## src/rtl/writeback_stage.sv

```systemverilog
// MEM/WB stage register and register-file writeback logic.
// Extracts load data, flags load faults and counts retired instructions.
module writeback_stage #(
    parameter int XLEN  = 32,
    parameter int CNT_W = 64
) (
    input  logic             clk,
    input  logic             reset,
    input  logic             StallW,
    input  logic             FlushW,
    input  logic             ValidM,
    input  logic             RegWriteM,
    input  logic [1:0]       ResultSrcM,
    input  logic [2:0]       Funct3M,
    input  logic [4:0]       RdM,
    input  logic [XLEN-1:0]  ALUResultM,
    input  logic [XLEN-1:0]  ReadDataM,
    input  logic [XLEN-1:0]  PCPlus4M,
    output logic             ValidW,
    output logic             RegWriteW,
    output logic [4:0]       RdW,
    output logic [XLEN-1:0]  ResultW,
    output logic             LoadErrW,
    output logic [CNT_W-1:0] InstRetW
);

    logic             valid_q, valid_d;
    logic             regwrite_q, regwrite_d;
    logic [1:0]       resultsrc_q, resultsrc_d;
    logic [2:0]       funct3_q, funct3_d;
    logic [4:0]       rd_q, rd_d;
    logic [XLEN-1:0]  aluresult_q, aluresult_d;
    logic [XLEN-1:0]  readdata_q, readdata_d;
    logic [XLEN-1:0]  pcplus4_q, pcplus4_d;
    logic [CNT_W-1:0] instret_q, instret_d;

    logic [1:0]      off;
    logic [7:0]      ld_byte;
    logic [15:0]     ld_half;
    logic [XLEN-1:0] ld_data;
    logic            ld_fault;
    logic            is_load;

    // Next stage contents: flush beats stall, stall beats capture.
    always_comb begin
        valid_d     = valid_q;
        regwrite_d  = regwrite_q;
        resultsrc_d = resultsrc_q;
        funct3_d    = funct3_q;
        rd_d        = rd_q;
        aluresult_d = aluresult_q;
        readdata_d  = readdata_q;
        pcplus4_d   = pcplus4_q;
        if (FlushW) begin
            valid_d     = 1'b0;
            regwrite_d  = 1'b0;
            resultsrc_d = '0;
            funct3_d    = '0;
            rd_d        = '0;
            aluresult_d = '0;
            readdata_d  = '0;
            pcplus4_d   = '0;
        end else if (!StallW) begin
            valid_d     = ValidM;
            regwrite_d  = RegWriteM;
            resultsrc_d = ResultSrcM;
            funct3_d    = Funct3M;
            rd_d        = RdM;
            aluresult_d = ALUResultM;
            readdata_d  = ReadDataM;
            pcplus4_d   = PCPlus4M;
        end
    end

    // An instruction retires when it leaves W, faulting or not.
    always_comb begin
        instret_d = instret_q;
        if (valid_q && !StallW) begin
            instret_d = instret_q + 1'b1;
        end
    end

    // Stage register and retirement counter.
    always_ff @(posedge clk or posedge reset) begin
        if (reset) begin
            valid_q     <= 1'b0;
            regwrite_q  <= 1'b0;
            resultsrc_q <= '0;
            funct3_q    <= '0;
            rd_q        <= '0;
            aluresult_q <= '0;
            readdata_q  <= '0;
            pcplus4_q   <= '0;
            instret_q   <= '0;
        end else begin
            valid_q     <= valid_d;
            regwrite_q  <= regwrite_d;
            resultsrc_q <= resultsrc_d;
            funct3_q    <= funct3_d;
            rd_q        <= rd_d;
            aluresult_q <= aluresult_d;
            readdata_q  <= readdata_d;
            pcplus4_q   <= pcplus4_d;
            instret_q   <= instret_d;
        end
    end

    assign off     = aluresult_q[1:0];
    assign ld_half = off[1] ? readdata_q[31:16] : readdata_q[15:0];
    assign is_load = (resultsrc_q == 2'b01);

    // Little-endian byte select and load sign/zero extension.
    always_comb begin
        unique case (off)
            2'd0: ld_byte = readdata_q[7:0];
            2'd1: ld_byte = readdata_q[15:8];
            2'd2: ld_byte = readdata_q[23:16];
            2'd3: ld_byte = readdata_q[31:24];
        endcase
        ld_data  = '0;
        ld_fault = 1'b0;
        unique case (funct3_q)
            3'b000: ld_data = {{(XLEN-8){ld_byte[7]}}, ld_byte};
            3'b100: ld_data = {{(XLEN-8){1'b0}}, ld_byte};
            3'b001: begin
                ld_data  = {{(XLEN-16){ld_half[15]}}, ld_half};
                ld_fault = off[0];
            end
            3'b101: begin
                ld_data  = {{(XLEN-16){1'b0}}, ld_half};
                ld_fault = off[0];
            end
            3'b010: begin
                ld_data  = readdata_q;
                ld_fault = (off != 2'd0);
            end
            default: ld_fault = 1'b1;
        endcase
    end

    assign LoadErrW = valid_q & is_load & ld_fault;

    // Writeback data select; faulting loads write nothing.
    always_comb begin
        ResultW = '0;
        unique case (resultsrc_q)
            2'b00: ResultW = aluresult_q;
            2'b01: ResultW = LoadErrW ? '0 : ld_data;
            2'b10: ResultW = pcplus4_q;
            default: ResultW = '0;
        endcase
    end

    assign ValidW    = valid_q;
    assign RdW       = rd_q;
    assign RegWriteW = valid_q & regwrite_q & (rd_q != 5'd0)
                     & ~LoadErrW & (resultsrc_q != 2'b11);
    assign InstRetW  = instret_q;

endmodule

```

## config.mk

```make
export PLATFORM = asap7
export DESIGN_NAME = writeback_stage
export DESIGN_NICKNAME = d
export VERILOG_FILES = /design/src/rtl/writeback_stage.sv
export SDC_FILE = /design/constraint.sdc
export NUM_CORES = 1
export LEC_CHECK = 0
export BUFFER_PORTS_ARGS = -buffer_cell BUFx2_ASAP7_75t_R
export CAP_MARGIN = 20
export CORE_MARGIN = 2
export CORE_UTILIZATION = 30
export CORNER = BC
export DETAILED_ROUTE_END_ITERATION = 10
export MAX_ROUTING_LAYER = M5
export PLACE_DENSITY_LB_ADDON = 0.3
export SYNTH_ARGS = -nofsm -noshare
export SYNTH_HDL_FRONTEND = slang
export SYNTH_SLANG_ARGS = --single-unit
```

## constraint.sdc

```tcl
# times in ps, capacitances in fF
create_clock -name clk -period 355 [get_ports clk]
set_input_delay 71 -clock clk [delete_from_list [all_inputs] [get_ports clk]]
set_output_delay 71 -clock clk [all_outputs]
set_load 0.5 [all_outputs]
```

# Word-level counts from Yosys, hierarchy flattened

Index checks and enable logic that the tools add are counted.

Flip-flop bits (word level): 172
Bits of input ports: 112
Output and inout bits: 104
Word-level logic and storage cells: 59

$add $sub $neg: 1
Equality and inequality tests: 11
Multiplexer cells: 22
Bitwise gates (word level): 7
Reduce and logical (&&, ||, !) cells: 9

Operator list:

| kind                                                  | count |
|---|---|
| two-way mux 32 bit                                    | 7 |
| case mux 32 bit (5 select lines)                      | 1 |
| case mux 32 bit (3 select lines)                      | 1 |
| adder 64 x 1 -> 64 bit, second input constant         | 1 |
| case mux 8 bit (4 select lines)                       | 1 |
| two-way mux 16 bit                                    | 1 |
| two-way mux 5 bit                                     | 2 |
| bitwise AND 1 bit                                     | 6 |
| == test 2 bit, second input constant                  | 3 |
| == test 3 bit, second input constant                  | 2 |
| two-way mux 3 bit                                     | 2 |
| nonzero test 5 bit                                    | 1 |
| == test 2 x 1 -> 1 bit, second input constant         | 2 |
| zero test 2 bit                                       | 2 |
| two-way mux 1 bit                                     | 4 |
| two-way mux 2 bit                                     | 2 |
| OR reduction 2 bit                                    | 2 |
| == test 3 x 1 -> 1 bit, second input constant         | 1 |
| == test 3 x 2 -> 1 bit, second input constant         | 1 |
| zero test 3 bit                                       | 1 |
| case mux 1 bit (3 select lines)                       | 1 |
| inequality test 2 x 1 -> 1 bit, second input constant | 1 |
| inequality test 2 bit, second input constant          | 1 |
| nonzero test 2 bit                                    | 1 |
| 3 further kinds                                       | 3 |

# Longest topological paths before layout

Depth in word-level cells: 7
Gate-level depth with buffers: 9
Gate-level depth less buffers: 7

# Worst setup path after synthesis

Ideal clock, no wire load.

Kind: input port to flip-flop
Start: input StallW
End: register instret_q[56] (netlist: InstRetW[56])
Setup time: 14.7 ps
Data arrival time: 275.2 ps
Required time: 340.3 ps
Path slack: 65.1 ps
Stages: 9
Path buffers: 2
Cells stage by stage: BUFx6f > OR4x1 > OR4x2 > NOR3x1 > NAND2x2 > OR3x1 > BUFx3 > OR4x1 > XNOR2x2

Longest elaborated chain between the ends: 2

RTL lines:

| element                | RTL line | source |
|---|---|---|
| start: declaration     | 9        | `input logic StallW,` |
| zero test 1 bit        | 78       | `if (valid_q && !StallW) begin` |
| logical AND 1 bit      | 78       |  |
| end signal: assignment | 104      | `instret_q <= instret_d;` |
| end: declaration       | 35       | `logic [CNT_W-1:0] instret_q, instret_d;` |

No other way between the ends.
A chain may end at the register's enable or synchronous reset.

# Worst setup path in the final report

Start: register aluresult_q[1]
End: output ResultW[20]

Longest elaborated chain between the ends: 5
Elaborated cells on any way between the ends: 12
Classes of those cells: eq/ne (3); mux (6); bitwise (1); reduce/logical (2)

RTL lines:

| element                                                                            | RTL line | source |
|---|---|---|
| start: declaration                                                                 | 32       | `logic [XLEN-1:0] aluresult_q, aluresult_d;` |
| start signal: assignment                                                           | 101      | `aluresult_q <= aluresult_d;` |
| == test 2 bit (tied with other cells)                                              | 114      | `unique case (off)` |
| case mux 8 bit (4 select lines) or case mux 1 bit (3 select lines) (tied branches) | 114, 122 |  |
| case mux 32 bit (5 select lines) or bitwise AND 1 bit (tied branches)              | 122, 141 |  |
| two-way mux 32 bit (*)                                                             | 148      | `2'b01: ResultW = LoadErrW ? '0 : ld_data;` |
| case mux 32 bit (3 select lines) (*)                                               | 146      | `unique case (resultsrc_q)` |
| end: declaration                                                                   | 22       | `output logic [XLEN-1:0] ResultW,` |

Mark *: on every way between the ends. The rest lies on a longest branch, timed or not.

==> reports/results.tsv <==
stage	metric	value	unit
outcome	status	finished, final reports clean	
place	I/O Buffers	215	
drt	total length of routed wires	4060	µm
pwr	combinational share of power	0.208	
yosys	fraction of synthesized cell area taken by the top area cell type	0.458	
drt	vias after detailed routing	10500	
timing	Setup TNS	0	ps
flow_run	# Max-Cap Violations	0	
critical_path	delay of the slowest cell on the worst path	42	ps
grt	overall global routing resource usage	0.0962	
cells_and_area	footprint of the multi-input gates	66.4	µm²
clocking	clock tree from TritonCTS	done	
cells_and_area	fraction of final layout cells sized beyond drive strength 1	0.319	
cells_and_area	FF+latch area	65.2	µm²
timing	post-route clock period utilization	0.968	
yosys	share of synthesized registers carrying an async set or reset	1.00	
grt	GRT Residual Overflow	0	
clocking	clk sinks	172	
floorplanning	total die area	664	µm²
yosys	number of flip-flops and latches in the synthesized netlist	172	
floorplanning	cell row count	80	
cells_and_area	area growth from synthesis to layout	24.8	%
timing	headroom to the max-slew limit	0.302	
cells_and_area	filler cell count in the final layout	2332	
clocking	clock latency at the later pin of the worst-skew pair	71	ps
drt	average wire length per cell after detail routing	2.59	µm
clocking	TritonCTS Buffers	17	
pwr	sequential group share of total power	0.326	
clocking	number of hold buffers added after CTS	0	
place	global placement routability congestion	0.634	
floorplanning	starting density of the core	0.303	
drt	Iter 0 DRT Violations	230	
grt	via count of the first global-routing pass	9754	
drt	remaining routing DRC violations	0	
timing	final setup fails	0	
critical_path	cell-by-cell listing of the critical path	BUFx6f > NAND2x1 > OA21x2 > AND2x2 > OA211x2 > OR2x4 > AO32x1 > AO21x1 > BUFx2	
critical_path	path type of the worst setup path	reg -> out	
yosys	most common cell in the synthesized netlist	NAND2x1_ASAP7_75t_R	
critical_path	launching point of the worst reg2reg path	ValidW	
critical_path	Critical Path Start Type	flip-flop	
floorplanning	total I/O pin count	216	
yosys	list of most frequent post-synthesis cells	NAND2x1_ASAP7_75t_R (212), DFFASRHQNx1_ASAP7_75t_R (172), INVx1_ASAP7_75t_R (144)	
timing	maximum frequency from static timing analysis	2910	MHz
hold_path	Hold Crit Endpoint	RdW[4]	
critical_path	worst path required time	284	ps
drt	M4 wirelength from detailed routing	479	µm
floorplanning	die width	25.8	µm
hold_path	Tightest Hold Check Type	in -> reg	
timing	Tightest Pin Transition	223	ps
cells_and_area	Antenna Diode Count	0	
critical_path	endpoint arrival time on the critical path	273	ps
timing	final count of hold timing violations	0	
timing	final critical path time including I/O delays and setup	344	ps
drt	uppermost metal layer occupied by signal nets	M5	
drt	WL M2	1490	µm
timing	Slew Viols, Final	0	
critical_path	cell type of the slowest stage on the worst timing path	DFFASRHQNx1_ASAP7_75t_R	
yosys	fraction of the yosys area taken by sequential cells	0.458	
clocking	clock tree root driver cell	BUFx8_ASAP7_75t_R	
yosys	most used flip-flop cell after synthesis	DFFASRHQNx1_ASAP7_75t_R	
drt	residual antenna-violating net count after detailed routing	0	
critical_path	CP Capture Type	primary output	
cells_and_area	Total Nets Final	1507	
yosys	ranking of synthesized cells by area	DFFASRHQNx1_ASAP7_75t_R (46%), NAND2x1_ASAP7_75t_R (13%), AOI21x1_ASAP7_75t_R (8.8%), INVx1_ASAP7_75t_R (4.4%), XNOR2x2_ASAP7_75t_R (4.4%)	
pwr	worst supply voltage drop on vdd	5.44	mV
grt	global-route wire length before repair	5990	µm
critical_path	Worst R2R End	InstRetW[56]	
pwr	power density of the placed cells	10400	mW/mm²
yosys	distinct cell type count of the synthesized netlist	30	
yosys	Mapped Avg Cell Area	0.139	µm²
critical_path	maximum fanout along the worst path	15	
critical_path	setup slack, reg-to-reg	65	ps
pwr	Int Pwr	0.00121	W
critical_path	logic depth of the worst register-to-register path	7	
timing	Hold WS	14.4	ps
grt	pin count of the biggest net entering global routing	73	
clocking	clock-pin slew reported for the worst setup and hold paths after clock tree synthesis	14	ps
pwr	net switching fraction of the power	0.339	
clocking	clock tree buffer depth	2	
pwr	NetSw	0.000624	W
yosys	Ys Warns	1	
timing	final setup skew	13.1	ps
drt	post-DR vias/cell	6.72	
place	half-perimeter wire length of the detailed placement result	3090	µm
yosys	Post-Synthesis Cell Area	142	µm²
yosys	post-synthesis cell count	1022	
pwr	leakage dissipation	90.2	nW
pwr	relative contribution of the clock network to total power	0.466	
hold_path	number of stages on the worst hold path	3	
drt	M3 wire len	1900	µm
hold_path	origin of the worst min-delay path	RdM[4]	
yosys	top cell type by total area after synthesis	DFFASRHQNx1_ASAP7_75t_R	
drt	DR pass1 iterations	4	
floorplanning	area of the core	469	µm²
floorplanning	die height	25.8	µm
clocking	number of H-tree branching levels	4	
## repair_timing
| action | 4_1_cts | 5_1_grt |
|---|---|---|
| endpoints found under the setup margin | 31 | 31 |
| pin swaps | 0 | 0 |
| setup buffers | 3 | 2 |
| gates resized for setup | 1 | 1 |
## critical path: cells and delay by family, from the launching register on
kind            cells  cell delay (ps)
compound gates      4               82
simple gates        3               53
flops               1               42
buf+inv             2               32
## power groups by stage
stage | clock network, W | registers (W) | logic [W]
floorplan | 0 | 0.000606 | 0.000266
global placement | 0 | 0.000611 | 0.000381
detailed placement | 0 | 0.000611 | 0.000381
CTS | 0.000866 | 0.000600 | 0.000384
global route | 0.000902 | 0.000602 | 0.000405
finish | 0.000856 | 0.000599 | 0.000383
## how the worst max path moves through the flow
stage	from	cells past startpoint	endpoint	slack, ps
3_3_place_gp	aluresult_q[1]	8	ResultW[20]	45
4_1_cts	aluresult_q[1]	9	ResultW[20]	3
2_1_floorplan	StallW	9	InstRetW[56]	65
3_5_place_dp	StallW	6	readdata_q[5]	36
5_1_grt	aluresult_q[1]	9	ResultW[20]	-0.04
6_report	aluresult_q[1]	9	ResultW[20]	11
## cells by family after synthesis
| group | Yosys count | share of synthesized area |
|---|---|---|
| compound gates | 243 | 0.194 |
| xor+xnor | 41 | 0.0464 |
| buf+inv | 203 | 0.0751 |
| flops | 172 | 0.458 |
| other cells | 1 | 0.000307 |
| simple gates | 362 | 0.226 |
## cell usage in the layout, fill, tap and decap left out, types with 3 or more instances in the layout
cell	netlist	layout
BUFx2_ASAP7_75t_R	57	214
NAND2x1_ASAP7_75t_R	212	212
DFFASRHQNx1_ASAP7_75t_R	172	172
TIEHIx1_ASAP7_75t_R	1	172
INVx1_ASAP7_75t_R	144	142
AOI21x1_ASAP7_75t_R	107	107
OR2x2_ASAP7_75t_R	52	51
AO21x1_ASAP7_75t_R	46	46
XNOR2x2_ASAP7_75t_R	39	39
OR3x1_ASAP7_75t_R	33	33
OA211x2_ASAP7_75t_R	33	33
AND2x2_ASAP7_75t_R	30	30
OAI21x1_ASAP7_75t_R	17	17
BUFx16f_ASAP7_75t_R	0	17
BUFx3_ASAP7_75t_R	1	17
AO32x1_ASAP7_75t_R	16	16
OR4x1_ASAP7_75t_R	13	13
BUFx6f_ASAP7_75t_R	1	10
AO221x1_ASAP7_75t_R	9	9
NOR2x1_ASAP7_75t_R	8	8
OA21x2_ASAP7_75t_R	8	8
OA222x2_ASAP7_75t_R	7	7
INVx5_ASAP7_75t_R	0	7
CKINVDCx6p67_ASAP7_75t_R	0	6
AND3x1_ASAP7_75t_R	5	5
OR5x1_ASAP7_75t_R	3	3
## metal layers
metal,up-vias,track usage
M7,-,-
M6,0,-
M5,0,0.0266
M4,129,0.0444
M3,592,0.140
M2,5938,0.153
M1,3873,-
## stage by stage
| step | util | worst slack [ps] | cell area (µm²) | instances | power [W] |
|---|---|---|---|---|---|
| floorplan | - | 65.1 | 150 | 1193 | 0.000872 |
| global placement | 0.359 | 45.2 | 168 | 1530 | 0.000992 |
| detailed placement | 0.359 | 35.7 | 168 | 1530 | 0.000992 |
| CTS | 0.377 | 2.61 | 177 | 1565 | 0.00185 |
| global route | 0.379 | -0.0400 | 178 | 1568 | 0.00191 |
| finish | 0.379 | 11.2 | 178 | 1568 | 0.00184 |
## sequential cells by signal (all words and copies together), names as in the netlist
| name | count |
|---|---|
| pcplus4_q | 32 |
| aluresult_q | 32 |
| resultsrc_q | 2 |
| InstRetW | 64 |
| RdW | 5 |
| regwrite_q | 1 |
| ValidW | 1 |
| funct3_q | 3 |
| readdata_q | 32 |
## final cells by class
cell class | count | area share
multi-input combinational | 646 | 0.374
sequential | 172 | 0.367
timing repair buffer | 242 | 0.106
tie | 172 | 0.0424
inverter | 144 | 0.0359
clock buffer | 17 | 0.0299
tap | 160 | 0.0263
clock inverter | 15 | 0.0181
Note: power is estimated with default switching activity, not from simulation.
